--- config.mk ---
export PLATFORM = asap7
export DESIGN_NAME = decoder_scan_ctrl
export DESIGN_NICKNAME = d
export VERILOG_FILES = /design/src/rtl/decoder_scan_ctrl.sv
export SDC_FILE = /design/constraint.sdc
export NUM_CORES = 1
export LEC_CHECK = 0
export BUFFER_PORTS_ARGS = -buffer_cell BUFx2_ASAP7_75t_R
export CAP_MARGIN = 20
export CELL_PAD_IN_SITES_DETAIL_PLACEMENT = 1
export CELL_PAD_IN_SITES_GLOBAL_PLACEMENT = 2
export CORE_MARGIN = 1
export CORE_UTILIZATION = 33
export CORNER = WC
export DETAILED_ROUTE_END_ITERATION = 6
export PLACE_DENSITY_LB_ADDON = 0.05
export SLEW_MARGIN = 20
export SYNTH_ARGS = -nofsm -noshare
export SYNTH_HDL_FRONTEND = slang
export SYNTH_SLANG_ARGS = --single-unit
export TNS_END_PERCENT = 100
--- constraint.sdc ---
# times in ps, capacitances in fF
create_clock -name clk -period 390 [get_ports clk]
set_input_delay 0 -clock clk [delete_from_list [all_inputs] [get_ports clk]]
set_output_delay 0 -clock clk [all_outputs]
set_load 3 [all_outputs]
--- src/rtl/decoder_scan_ctrl.sv ---
// -----------------------------------------------------------------------------
// decoder_scan_ctrl
//
// Drives the select (x, y) and enable (E) inputs of a downstream 2-to-4
// decoder. Steps through a masked subset of the four decoder channels and
// holds each channel for dwell+1 cycles. Supports single-sweep and continuous
// scanning, a sticky stop request and a one-cycle completion pulse.
//
// Build option:
//   SCAN_BLANK_EN  defined   -> after every channel visit, BLANK_CYC cycles
//                               with E=0 are inserted (BLANK state present).
//                  undefined -> no BLANK state; E stays high across channel
//                               changes and BLANK_CYC is unused.
//
// Parameters:
//   DWELL_W    width of the dwell field
//   BLANK_CYC  blanking cycles after each channel, 1..15
//
// Ports:
//   clk        in   clock, all logic on the rising edge
//   rst        in   synchronous, active-high reset
//   start      in   begin a scan (sampled only in IDLE)
//   mode       in   0 = single sweep, 1 = continuous (latched at start)
//   dwell      in   per-channel active length minus one (latched at start)
//   ch_mask    in   channels to visit, bit n = channel n (latched at start)
//   stop       in   request termination (sampled while busy)
//   x          out  decoder select MSB (ch[1])
//   y          out  decoder select LSB (ch[0])
//   E          out  decoder enable
//   ch         out  current channel index
//   busy       out  high in ACTIVE and BLANK
//   done       out  one-cycle completion pulse
//   state_dbg  out  current FSM state encoding (debug observation)
//
// Handshake: start is a level qualifier, acted on only in the IDLE cycle in
// which it is seen with a non-zero ch_mask; there is no back-pressure. All
// outputs come directly from flops.
// -----------------------------------------------------------------------------
module decoder_scan_ctrl #(
   parameter int DWELL_W   = 8,
   parameter int BLANK_CYC = 1
) (
   input  logic               clk,
   input  logic               rst,
   input  logic               start,
   input  logic               mode,
   input  logic [DWELL_W-1:0] dwell,
   input  logic [3:0]         ch_mask,
   input  logic               stop,
   output logic               x,
   output logic               y,
   output logic               E,
   output logic [1:0]         ch,
   output logic               busy,
   output logic               done,
   output logic [1:0]         state_dbg
);

   typedef enum logic [1:0] {
      S_IDLE   = 2'd0,
      S_ACTIVE = 2'd1,
      S_BLANK  = 2'd2,
      S_FINISH = 2'd3
   } state_t;

   // Lowest set bit of a 4-bit mask (0 when the mask is empty).
   function automatic logic [1:0] lowest_bit(input logic [3:0] m);
      logic [1:0] r;
      r = 2'd0;
      for (int i = 3; i >= 0; i--) begin
         if (m[i]) r = 2'(i);
      end
      return r;
   endfunction

   // Next set bit strictly above cur; bit 2 of the result flags "found".
   function automatic logic [2:0] next_above(input logic [3:0] m, input logic [1:0] cur);
      logic [2:0] r;
      r = 3'd0;
      for (int i = 3; i >= 0; i--) begin
         if (m[i] && (i > int'(cur))) r = {1'b1, 2'(i)};
      end
      return r;
   endfunction

   state_t             state_q, state_d;
   logic [1:0]         ch_q, ch_d;
   logic [DWELL_W-1:0] cnt_q, cnt_d;
   logic [DWELL_W-1:0] dwell_q, dwell_d;
   logic [3:0]         mask_q, mask_d;
   logic               mode_q, mode_d;
   logic               stop_req_q, stop_req_d;
   logic               e_q, e_d;
   logic               busy_q, busy_d;
   logic               done_q, done_d;
   logic               adv;
   logic [2:0]         nxt;

`ifdef SCAN_BLANK_EN
   localparam logic [3:0] BLANK_LAST = 4'(BLANK_CYC - 1);
   logic [3:0] blank_cnt_q, blank_cnt_d;
`endif

   always_comb begin
      state_d    = state_q;
      ch_d       = ch_q;
      cnt_d      = cnt_q;
      dwell_d    = dwell_q;
      mask_d     = mask_q;
      mode_d     = mode_q;
      stop_req_d = stop_req_q;
      adv        = 1'b0;
      nxt        = next_above(mask_q, ch_q);
`ifdef SCAN_BLANK_EN
      blank_cnt_d = blank_cnt_q;
`endif

      case (state_q)
         S_IDLE: begin
            if (start && (ch_mask != 4'd0)) begin
               dwell_d    = dwell;
               mask_d     = ch_mask;
               mode_d     = mode;
               ch_d       = lowest_bit(ch_mask);
               cnt_d      = '0;
               stop_req_d = 1'b0;
               state_d    = S_ACTIVE;
            end
         end
         S_ACTIVE: begin
            if (stop) stop_req_d = 1'b1;
            if (cnt_q == dwell_q) begin
               cnt_d = '0;
`ifdef SCAN_BLANK_EN
               blank_cnt_d = 4'd0;
               state_d     = S_BLANK;
`else
               adv = 1'b1;
`endif
            end else begin
               cnt_d = cnt_q + 1'b1;
            end
         end
         S_BLANK: begin
`ifdef SCAN_BLANK_EN
            if (stop) stop_req_d = 1'b1;
            if (blank_cnt_q == BLANK_LAST) begin
               adv = 1'b1;
            end else begin
               blank_cnt_d = blank_cnt_q + 4'd1;
            end
`else
            state_d = S_IDLE;
`endif
         end
         S_FINISH: begin
            state_d = S_IDLE;
         end
         default: state_d = S_IDLE;
      endcase

      // Advance point: a stop seen in this very cycle counts as well, since
      // the current channel has just completed its full dwell (and blank).
      if (adv) begin
         if (stop_req_q || stop) begin
            state_d = S_FINISH;
         end else if (nxt[2]) begin
            ch_d    = nxt[1:0];
            state_d = S_ACTIVE;
         end else if (mode_q) begin
            ch_d    = lowest_bit(mask_q);
            state_d = S_ACTIVE;
         end else begin
            state_d = S_FINISH;
         end
      end

      // Outputs are registered from the next state so they line up with it.
      e_d    = (state_d == S_ACTIVE);
      busy_d = (state_d == S_ACTIVE) || (state_d == S_BLANK);
      done_d = (state_d == S_FINISH);
   end

   always_ff @(posedge clk) begin
      if (rst) begin
         state_q    <= S_IDLE;
         ch_q       <= 2'd0;
         cnt_q      <= '0;
         dwell_q    <= '0;
         mask_q     <= 4'd0;
         mode_q     <= 1'b0;
         stop_req_q <= 1'b0;
         e_q        <= 1'b0;
         busy_q     <= 1'b0;
         done_q     <= 1'b0;
      end else begin
         state_q    <= state_d;
         ch_q       <= ch_d;
         cnt_q      <= cnt_d;
         dwell_q    <= dwell_d;
         mask_q     <= mask_d;
         mode_q     <= mode_d;
         stop_req_q <= stop_req_d;
         e_q        <= e_d;
         busy_q     <= busy_d;
         done_q     <= done_d;
      end
   end

`ifdef SCAN_BLANK_EN
   always_ff @(posedge clk) begin
      if (rst) begin
         blank_cnt_q <= 4'd0;
      end else begin
         blank_cnt_q <= blank_cnt_d;
      end
   end
`endif

   assign x         = ch_q[1];
   assign y         = ch_q[0];
   assign ch        = ch_q;
   assign E         = e_q;
   assign busy      = busy_q;
   assign done      = done_q;
   assign state_dbg = state_q;

endmodule

Word-level counts from Yosys, hierarchy flattened
Index checks and enable logic that the tools add are counted.
Operators by class
  muxes and demuxes: 31
  magnitude comparators: 3
  equal/unequal tests: 9
  reductions and logical operators: 13
  add/subtract/negate cells: 1
Operator list (number)
  $mux 2: 19
  $mux 8: 2
  $pmux 8 s2: 1
  $mux 3: 3
  $add 8x1->8 const B: 1
  $eq 2x2->1 const B: 4
  $eq 8x8->1: 1
  $eq 2x1->1 const B: 2
  $gt 2x2->1 const A: 2
  $logic_and 1x1->1: 4
  $mux 1: 4
  $ne 2x2->1 const B: 2
  $pmux 2 s2: 1
  $reduce_and 2->1: 2
  $reduce_bool 4->1: 1
  $reduce_and 3->1: 1
  $gt 1x2->1 const A: 1
  $logic_not 2->1: 1
  $logic_or 1x1->1: 2
  $pmux 1 s2: 1
  $reduce_bool 2->1: 1
  $reduce_or 2->1: 1
Word-level totals
  logic and storage cells: 67
  register bits after elaboration: 29
  input bits: 17

Longest topological paths before layout
Gate-level depths: netlist of run 1.
  word-level depth: 10
  mapped depth: 7
  mapped depth without buffers: 5

Worst setup path after synthesis of run 1
No wires, ideal clock.
  path type: register -> register
  start: register state_q[1], in the netlist state_dbg[1]
  end: register cnt_q[4]
  library setup time: 29.4 ps
  period minus slack after synthesis: 393.9 ps
  cell stages (with the launch flop): 7
  data required time: 360.6 ps
  setup slack: -3.9 ps
  data arrival time: 364.5 ps
  cells stage by stage: DFFHQNx1 > AND3x4 > BUFx12f > AOI22x1 > OR4x2 > OAI21x1 > AND3x2
On the way
  word-level cells in the longest chain between the ends: 3
Ends and longest elaborated chain
  from (decl): line 86  | state_t state_q, state_d;
  from (signal assigned): line 197  | state_q <= state_d;
  $eq 2x1->1 or $logic_not 2->1 (tied branches): line 118  | case (state_q)
  $reduce_bool 2->1 (no source line) or $ne 2x2->1 (tied branches)
  $reduce_and 2->1 (no source line)
  to (signal assigned): line 199  | cnt_q <= cnt_d;
  to (decl): line 88  | logic [DWELL_W-1:0] cnt_q, cnt_d;
Parallel ways exist; a longest one is shown, timed or not.
A chain may end at the register's enable or synchronous reset.

Worst setup path in the final report of run 1
  start: register cnt_q[2]
  end: register cnt_q[0]
On the way
  word-level cells in the longest chain between the ends: 3
Ends and longest elaborated chain
  $eq 8x8->1: line 132  | if (cnt_q == dwell_q) begin
  $mux 8: line 132
  $pmux 8 s2: line 118
Every way passes these cells.

==> out/results.tsv, run 1 <==
stage	metric	value	unit
outcome	run status	finished, final reports clean	
placement	gpl congestion	0.5279	
floorplanning	Site Rows	29	
yosys	Area contributors post-synth	DFFHQNx1 (36%), NAND2x1 (6.8%), OA211x2 (6.4%)	
cts	CTS tree	done	
yosys	FF+latch count, synth	27	
power	PwrDens	5728	nW/um^2
power	static leakage	311.2	nW
floorplanning	Top Ports	26	
cts	H-tree depth	1	
sta	Fmax	2708	MHz
sta	RSZ-0062 raised after global routing	false	
placement	count of buffers from port buffering	25	
critical_path	Startpoint Class	flip-flop	
final_layout	ANT cells	0	
critical_path	R2R depth	6	
global_route	wire length of the first global-routing pass	729	um
critical_path	kind of critical path	flip-flop to flip-flop	
cts	Root Driver	BUFx2	
routing	vias	1638	
sta	final worst path period need	369.3	ps
floorplanning	Die Area	103.2	sq um
job	MaxCap Viol Count	0	
cts	Worst-path clk slew	82	ps
routing	Via density	5.935	
yosys	asr flop ratio synth	0	%
final_layout	register area	7.873	sq um
worst_hold_path	hold path depth	4	
yosys	most numerous cell in the Yosys netlist	DFFHQNx1	
sta	clk_skew	10.88	ps
critical_path	Worst Path Required	450	ps
cts	post-CTS setup repair buffer count	0	
global_route	vias in the first global route	1687	
global_route	total grt overflow	0	
floorplanning	die height	10.16	um
floorplanning	core area	63.42	sq um
floorplanning	Die Span X	10.16	um
sta	Hold Fails Final Rpt	0	
power	worst vdd ir	1615	uV
yosys	largest area contributor in the netlist	DFFHQNx1	
cts	Clk Latency, worst-skew pair	81	ps
cts	clock buffer depth	2	
critical_path	crit path DAT	429	ps
placement	Detail Placement HPWL	325.5	um
global_route	largest net degree at the start of global routing	24	
final_layout	area of the multi-input gates	11.46	sq um
routing	WL/cell	1.601	um
sta	fin crit share	94.70	%
yosys	top post-synthesis cells by count	DFFHQNx1 (27), NAND2x1 (17), BUFx2 (14), INVx1 (13), OA211x2 (12)	
cts	clk sinks	27	
critical_path	CP Capture Type	flip-flop	
routing	Detailed Route WL	442	um
global_route	total track usage	5.609	%
routing	# DRC	0	
cts	post-cts hold buffer count	31	
cts	CTS buffer count	3	
final_layout	final net count	236	
yosys	Post-Synthesis Cells	168	
yosys	Synth top area share	35.83	%
yosys	prevailing post-synth register cell	DFFHQNx1	
yosys	Post-Syn Nets	185	
yosys	mean area per synthesized cell	0.1308	sq um
yosys	synthesized area	21.97	sq um
cts	PostCTS Resize Cnt	0	
yosys	part of the Yosys area used for sequential elements	35.83	%
sta	Slew HR	51.41	%
final_layout	Layout area overhead	23.03	%
power	Tot Pwr	154.8	uW
routing	Final ANT Viol Nets	0	
sta	Setup-failing EPs final	0	
yosys	post-synthesis cell type count	37	
floorplanning	Starting Density	34.64	%
final_layout	fill count	411	
critical_path	CP max FO	4	
worst_hold_path	HP Class	input port to flip-flop	
sta	setup TNS	0	ps
routing	drt pass-1 iters	4	
sta	max-slew violation count	0	
final_layout	layout cell share with drive strength beyond 1	54.13	%
yosys	Synth warnings	1	
routing	First DRT Iteration DRCs	22	
sta	Tightest Pin Transition	155.5	ps
report_power, final:
part | switching (mW) | total, mW | leakage [nW] | internal, mW
clock network | 0.0216 | 0.0296 | 4.95 | 0.00800
registers | 0.00452 | 0.0764 | 73.1 | 0.0719
logic | 0.0225 | 0.0488 | 233 | 0.0261
total | 0.0486 | 0.155 | 311 | 0.106
final timing paths:
kind,startpoint,endpoint,slack (ps)
worst min-delay path,ch_mask[3],mask_q[3],2
worst max register to register,cnt_q[2],cnt_q[0],21
worst max-delay path,cnt_q[2],cnt_q[0],21
worst min register to register,cnt_q[6],cnt_q[6],110
per-layer routing:
| metal | vias to the layer above | GRT usage [%] | routed length (um) |
|---|---|---|---|
| M1 | 665 | - | - |
| M2 | 910 | 12.18 | 188 |
| M3 | 49 | 11.52 | 214 |
| M4 | 14 | 1.894 | 28 |
| M5 | 0 | 1.595 | 11 |
| M6 | 0 | 0 | 0 |
| M7 | - | 0 | 0 |
state kept, by name (all words and copies together), names as in the netlist:
register	flops
dwell_q	8
mask_q	4
state_dbg	2
cnt_q	8
mode_q	1
ch	2
stop_req_q	1
E	1
kinds of logic after synthesis:
logic type	count (synthesis)	share of synthesized area [%]
compound gates	42	21.83
xor+xnor	10	7.366
simple gates	52	22.96
flops	27	35.83
buf+inv	37	12.01
critical path: stages, from the launching register on:
cell and delay [ps]:
DFFHQNx1 114, XNOR2x2 64, AND4x1 34, AND2x2 40, OR3x1 49, AOI21x1 18, BUFx2 28
cell type report:
class / instances / share of cell area [%]
multi-input combinational: 104 / 42.39
sequential: 27 / 29.13
timing repair buffer: 69 / 18.66
tap: 58 / 6.257
inverter: 14 / 2.319
clock buffer: 3 / 0.8091
clock inverter: 1 / 0.4315
metrics by stage:
stage               instance area, sq um  setup WS [ps]  hold WS, ps  instances  util (%)
finish                             27.03          20.68        1.650        276     42.62
global route                       27.03          5.326       0.3710        276     42.62
CTS                                26.67          19.47       0.9631        271     42.05
detailed placement                 24.07          33.27        41.20        236     37.95
global placement                   24.07          39.97        42.48        236     37.95
floorplan                          21.97         0.3043        33.64        168         -
layout by cell type (no fill, tap or decap):
cell       n
BUFx2     71
DFFHQNx1  27
NAND2x1   17
INVx1     13
OA211x2   12
AO21x1     9
AND2x2     8
XNOR2x2    8
OR3x1      5
OAI21x1    5
NOR2x1     4
AND3x1     4
OA21x2     4
AO32x1     4
OR4x2      3
AO22x1     2
AND4x1     2
AND3x2     2
INVx2      1
AND3x4     1
NAND2x2    1
AO221x1    1
OA222x2    1
NAND3x1    1
AOI22x1    1
OR4x1      1
XOR2x2     1
OR5x1      1
XOR2x1     1
AND2x4     1
OAI22x1    1
AOI21x1    1
OR2x2      1
AO221x2    1
INVx6      1
BUFx3      1
No activity file was read; power rests on OpenSTA's default activity.
==> inputs of run 2 (changes only) <==
--- a/config.mk
+++ b/config.mk
@@ -9,11 +9,14 @@
 export CAP_MARGIN = 20
 export CELL_PAD_IN_SITES_DETAIL_PLACEMENT = 1
 export CELL_PAD_IN_SITES_GLOBAL_PLACEMENT = 2
+export CORE_ASPECT_RATIO = 1.4
 export CORE_MARGIN = 1
 export CORE_UTILIZATION = 33
 export CORNER = WC
+export CTS_CLUSTER_DIAMETER = 30
 export DETAILED_ROUTE_END_ITERATION = 6
 export PLACE_DENSITY_LB_ADDON = 0.05
+export SKIP_LAST_GASP = 1
 export SLEW_MARGIN = 20
 export SYNTH_ARGS = -nofsm -noshare
 export SYNTH_HDL_FRONTEND = slang
==> run 2 against run 1 <==
  * Maximum frequency is 0.43% lower
  * Total power is 2.6% higher
  * Core utilization is 0.80 points lower
  * Worst setup slack worse by 1.6 ps
  * Clock power is 17% higher
  * Sequential power hardly changed
  * Routed wire length is 0.68% lower
  * Critical path depth is 1 lower
  * Critical endpoint is now cnt_q[6]
  * Largest cell class unchanged
==> out/results.tsv, run 2 (synthesized netlist as in run 1, its figures left out) <==
stage	metric	value	unit	change
sta	Hold Fails Final Rpt	0		unchanged
worst_hold_path	HP Class	input port to flip-flop		
critical_path	Worst Path Required	457	ps	+7 ps
floorplanning	Starting Density	33.90	%	-0.74 points
sta	Slew HR	68.46	%	+17 points
floorplanning	Site Rows	35		+21%
floorplanning	Die Area	103.7	sq um	+0.45%
placement	gpl congestion	0.5311		+0.61%
final_layout	most common cell after layout, fill and taps aside	BUFx2		
sta	clk_skew	11.34	ps	+0.4610 ps
power	static leakage	308.6	nW	-0.83%
sta	setup TNS	0	ps	unchanged
sta	RSZ-0062 raised after global routing	false		
critical_path	crit path DAT	437	ps	+8 ps
sta	Tightest Pin Transition	100.9	ps	-54.55 ps
final_layout	layout cell share with drive strength beyond 1	53.05	%	-1.1 points
routing	drt pass-1 iters	4		unchanged
sta	Setup-failing EPs final	0		unchanged
sta	fin crit share	95.10	%	+0.41 points
routing	First DRT Iteration DRCs	28		+27%
cts	Root Driver	BUFx2		
routing	Via density	5.452		-8.1%
routing	M2 wire length	155	um	-18%
cts	CTS tree	done		
routing	M3 WL	250	um	+17%
global_route	total track usage	5.343	%	-0.27 points
cts	post-CTS setup repair buffer count	0		unchanged
critical_path	CP max FO	6		+2
routing	# DRC	0		unchanged
global_route	largest net degree at the start of global routing	24		unchanged
critical_path	Startpoint Class	flip-flop		
sta	Fmax	2696	MHz	-0.43%
cts	clk sinks	27		unchanged
routing	M4 wire length	19	um	-32%
critical_path	kind of critical path	flip-flop to flip-flop		
cts	PostCTS Resize Cnt	0		unchanged
floorplanning	Top Ports	26		unchanged
outcome	run status	finished, final reports clean		
sta	Hold WS	7.249	ps	+5.599 ps
floorplanning	die height	11.65	um	+15%
placement	Detail Placement HPWL	345.2	um	+6.1%
placement	count of buffers from port buffering	25		unchanged
floorplanning	Die Span X	8.896	um	-12%
power	PwrDens	5863	nW/um^2	+2.4%
final_layout	final net count	231		-2.1%
routing	vias	1543		-5.8%
routing	WL/cell	1.551	um	-3.1%
final_layout	fill count	430		+4.6%
cts	clock buffer depth	2		unchanged
routing	Final ANT Viol Nets	0		unchanged
cts	H-tree depth	1		unchanged
critical_path	CP Capture Type	flip-flop		
routing	Detailed Route WL	439	um	-0.68%
global_route	vias in the first global route	1591		-5.7%
job	MaxCap Viol Count	0		unchanged
floorplanning	core area	64.81	sq um	+2.2%
final_layout	most frequent cells in the layout	BUFx2 (66), DFFHQNx1 (27), NAND2x1 (17)		
power	worst vdd ir	1406	uV	-13%
global_route	wire length of the first global-routing pass	711	um	-2.5%
global_route	total grt overflow	0		unchanged
cts	Clk Latency, worst-skew pair	79	ps	-2 ps
sta	max-slew violation count	0		unchanged
final_layout	Top Registers	cnt_q: 8 flops, dwell_q: 8 flops, mask_q: 4 flops		
final_layout	Layout area overhead	23.36	%	
sta	final worst path period need	370.9	ps	+1.587 ps
cts	Worst-path clk slew	77	ps	-5 ps
final_layout	ANT cells	0		unchanged
cts	CTS buffer count	3		unchanged
run 2: worst paths after layout:
path                                  from        end  slack [ps]  cells past startpoint
worst min-delay path            ch_mask[3]  mask_q[3]           7                      4
worst max register to register    cnt_q[2]   cnt_q[6]          19                      5
worst max-delay path              cnt_q[2]   cnt_q[6]          19                      5
worst min register to register    cnt_q[6]   cnt_q[6]         111                      2
run 2: area by class of cell:
cell class	count	area, sq um	area share [%]
multi-input combinational	104	11.46	42.28
clock buffer	4	0.4228	1.560
timing repair buffer	64	4.680	17.27
inverter	14	0.6269	2.313
tap	70	2.041	7.531
sequential	27	7.873	29.05
run 2: per-stage QoR:
step	instance area, sq um	utilization (%)	total power [mW]	cells	setup slack, ps
floorplan	21.97	-	0.1188	168	0.3043
global placement	24.49	37.80	0.1233	249	25.23
detailed placement	24.49	37.80	0.1234	249	22.68
CTS	27.03	41.71	0.1600	282	15.57
global route	27.10	41.82	0.1647	283	3.334
finish	27.10	41.82	0.1589	283	19.10
run 2: layer usage:
| metal | vias up | share of wire [%] | GRT usage (%) |
|---|---|---|---|
| M1 | 655 | - | - |
| M7 | - | 0 | 0 |
| M5 | 0 | 3.0 | 1.469 |
| M6 | 0 | 0 | 0 |
| M3 | 42 | 57 | 12.94 |
| M4 | 17 | 4.3 | 1.533 |
| M2 | 829 | 35 | 9.576 |
run 2: worst max-delay path: stages (launching register included):
cell and delay, ps:
DFFHQNx1 118, XNOR2x2 66, AND4x1 35, AO21x1 49
OAI21x1 33, AND3x2 56
run 2: repair_timing:
item,4_1_cts,5_1_grt
hold buffers,29,1
setup endpoints to repair,0,0
hold endpoints to repair,26,1
run 2: power breakdown:
group	leakage (nW)	switching, mW	internal, mW
Clock	7.07	0.0197	0.0147
Combinational	228	0.0221	0.0255
Sequential	73.1	0.00471	0.0718
Total	309	0.0465	0.112
==> inputs of run 3 (changes only) <==
--- a/config.mk
+++ b/config.mk
@@ -16,6 +16,7 @@
 export CTS_CLUSTER_DIAMETER = 30
 export DETAILED_ROUTE_END_ITERATION = 6
 export PLACE_DENSITY_LB_ADDON = 0.05
+export REMOVE_ABC_BUFFERS = 1
 export SKIP_LAST_GASP = 1
 export SLEW_MARGIN = 20
 export SYNTH_ARGS = -nofsm -noshare
==> run 3 against run 2 <==
  * Sequential power hardly changed
  * Total power increased by 0.50%
  * Critical path depth is the same
  * Clock-buffer cell count unchanged
  * Maximum frequency about the same
  * Clock power about the same
  * Combinational power rose by 1%
  * Worst setup slack about the same
  * Routed wire length grew 5.0%
  * Cell count is the same
  * Clock skew decreased by 3.3 ps
  * Sequential share of layout area did not move
  * Critical path type unchanged
  * Critical endpoint unchanged
  * Largest power group unchanged
==> out/results.tsv, run 3 (synthesized netlist as in run 1, its figures left out) <==
stage	metric	value	unit	change
cts	post-cts hold buffer count	30		+3.4%
sta	clk_skew	8.052	ps	-3.287 ps
critical_path	critical path's slowest cell	DFFHQNx1		
final_layout	most common cell after layout, fill and taps aside	BUFx2		
placement	gpl congestion	0.5280		-0.58%
routing	First DRT Iteration DRCs	22		-21%
floorplanning	die height	11.65	um	unchanged
floorplanning	Top Ports	26		unchanged
critical_path	Startpoint Class	flip-flop		
cts	clock buffer depth	2		unchanged
global_route	vias in the first global route	1710		+7.5%
critical_path	Worst Path Required	455	ps	-2 ps
cts	Worst-path clk slew	72	ps	-5 ps
routing	WL/cell	1.629	um	+5.0%
final_layout	Layout area overhead	23.36	%	unchanged
placement	Detail Placement HPWL	345.5	um	about the same
global_route	total grt overflow	0		unchanged
floorplanning	Starting Density	33.90	%	unchanged
cts	CTS buffer count	3		unchanged
cts	post-CTS setup repair buffer count	0		unchanged
worst_hold_path	Hold Crit Start	stop		
global_route	largest net degree at the start of global routing	24		unchanged
power	static leakage	308.6	nW	about the same
outcome	run status	finished, final reports clean		
sta	fin crit share	95.09	%	about the same
critical_path	RR Endpoint	cnt_q[6]		
routing	Via density	5.707		+4.7%
critical_path	Worst R2R Setup Slack	19	ps	about the same
critical_path	CP Capture Type	flip-flop		
critical_path	CP max FO	6		unchanged
critical_path	crit-path cells	XNOR2x2 > AND4x1 > AO21x1 > OAI21x1 > AND3x2		
floorplanning	Die Span X	8.896	um	unchanged
worst_hold_path	HP Class	input port to flip-flop		
placement	pre-CTS WS	23.08	ps	+0.3997 ps
floorplanning	Site Rows	35		unchanged
job	MaxCap Viol Count	0		unchanged
critical_path	R2R depth	5		unchanged
critical_path	maximum single-stage delay on the critical path	116	ps	-2 ps
floorplanning	Die Area	103.7	sq um	unchanged
sta	Setup-failing EPs final	0		unchanged
final_layout	Top Registers	cnt_q: 8 flops, dwell_q: 8 flops, mask_q: 4 flops		
sta	Hold Fails Final Rpt	0		unchanged
sta	RSZ-0062 raised after global routing	false		
critical_path	R2R Path Start	cnt_q[2]		
global_route	wire length of the first global-routing pass	767	um	+7.9%
cts	CTS tree	done		
cts	PostCTS Resize Cnt	0		unchanged
cts	Clk Latency, worst-skew pair	78	ps	about the same
sta	Slew HR	49.17	%	-19 points
final_layout	layout cell share with drive strength beyond 1	53.05	%	unchanged
routing	drt pass-1 iters	4		unchanged
final_layout	final net count	231		unchanged
routing	# DRC	0		unchanged
sta	worst setup margin	19.14	ps	+0.04020 ps
power	PwrDens	5893	nW/um^2	+0.50%
power	Tot Pwr	159.7	uW	+0.50%
cts	Root Driver	BUFx2		
global_route	total track usage	5.915	%	+0.57 points
sta	Tightest Pin Transition	162.7	ps	+61.74 ps
critical_path	kind of critical path	flip-flop to flip-flop		
placement	count of buffers from port buffering	25		unchanged
routing	vias	1615		+4.7%
final_layout	most frequent cells in the layout	BUFx2 (66), DFFHQNx1 (27), NAND2x1 (17)		
worst_hold_path	Worst Hold End	stop_req_q		
worst_hold_path	hold path depth	4		unchanged
cts	H-tree depth	1		unchanged
critical_path	crit path DAT	436	ps	-2 ps
sta	final worst path period need	370.9	ps	-0.04020 ps
power	worst vdd ir	1258	uV	-11%
sta	max-slew violation count	0		unchanged
cts	clk sinks	27		unchanged
sta	Fmax	2696	MHz	about the same
routing	Detailed Route WL	461	um	+5.0%
routing	Final ANT Viol Nets	0		unchanged
final_layout	ANT cells	0		unchanged
floorplanning	core area	64.81	sq um	unchanged
## run 3: cell counts in the layout (fill, tap and decap cells not counted)
Identical to the previous run, type by type.
## run 3: area by class of cell
cell class                 count  area [sq um]
sequential                    27         7.873
clock buffer                   4        0.4228
inverter                      14        0.6269
tap                           70         2.041
timing repair buffer          64         4.680
fill                         427         37.70
multi-input combinational    104         11.46
## run 3: per-stage QoR
step                      utilization, %  instances  hold slack [ps]  instance area [sq um]  TNS [ps]
after floorplan                        -        145           -8.678                  19.96    -22.89
after global placement             37.68        248            40.83                  24.42         0
after detailed placement           37.68        248            39.69                  24.42         0
after CTS                          41.71        282           0.7123                  27.03         0
after global routing               41.82        283           0.8867                  27.10         0
final                              41.82        283            2.949                  27.10         0
## run 3: how the worst max path moves through the flow
stage,start,end,depth (start not counted)
after CTS,cnt_q[2],cnt_q[6],5
after global routing,cnt_q[2],cnt_q[6],5
final,cnt_q[2],cnt_q[6],5
after global placement,cnt_q[2],cnt_q[4],5
after detailed placement,cnt_q[5],cnt_q[6],5
after floorplan,state_dbg[1],cnt_q[4],5
## run 3: layer usage
metal / track usage, % / vias to the layer above / wire length [um]
M7: 0 / - / 0
M6: 0 / 0 / 0
M5: 2.041 / 0 / 16
M4: 1.332 / 20 / 15
M3: 13.90 / 45 / 257
M2: 11.07 / 895 / 171
M1: - / 655 / -
## run 3: critical path: cells and delay by family, from the launching register on
kind	cells	cell delay (ps)
XOR/XNOR	1	66
AND/OR/NAND/NOR	2	91
flip-flops	1	116
AO/OA/AOI/OAI	2	83
## run 3: report_power, final
group | switching, mW | internal, mW
sequential | 0.00472 | 0.0718
clock | 0.0200 | 0.0147
combinational | 0.0226 | 0.0256
total | 0.0473 | 0.112
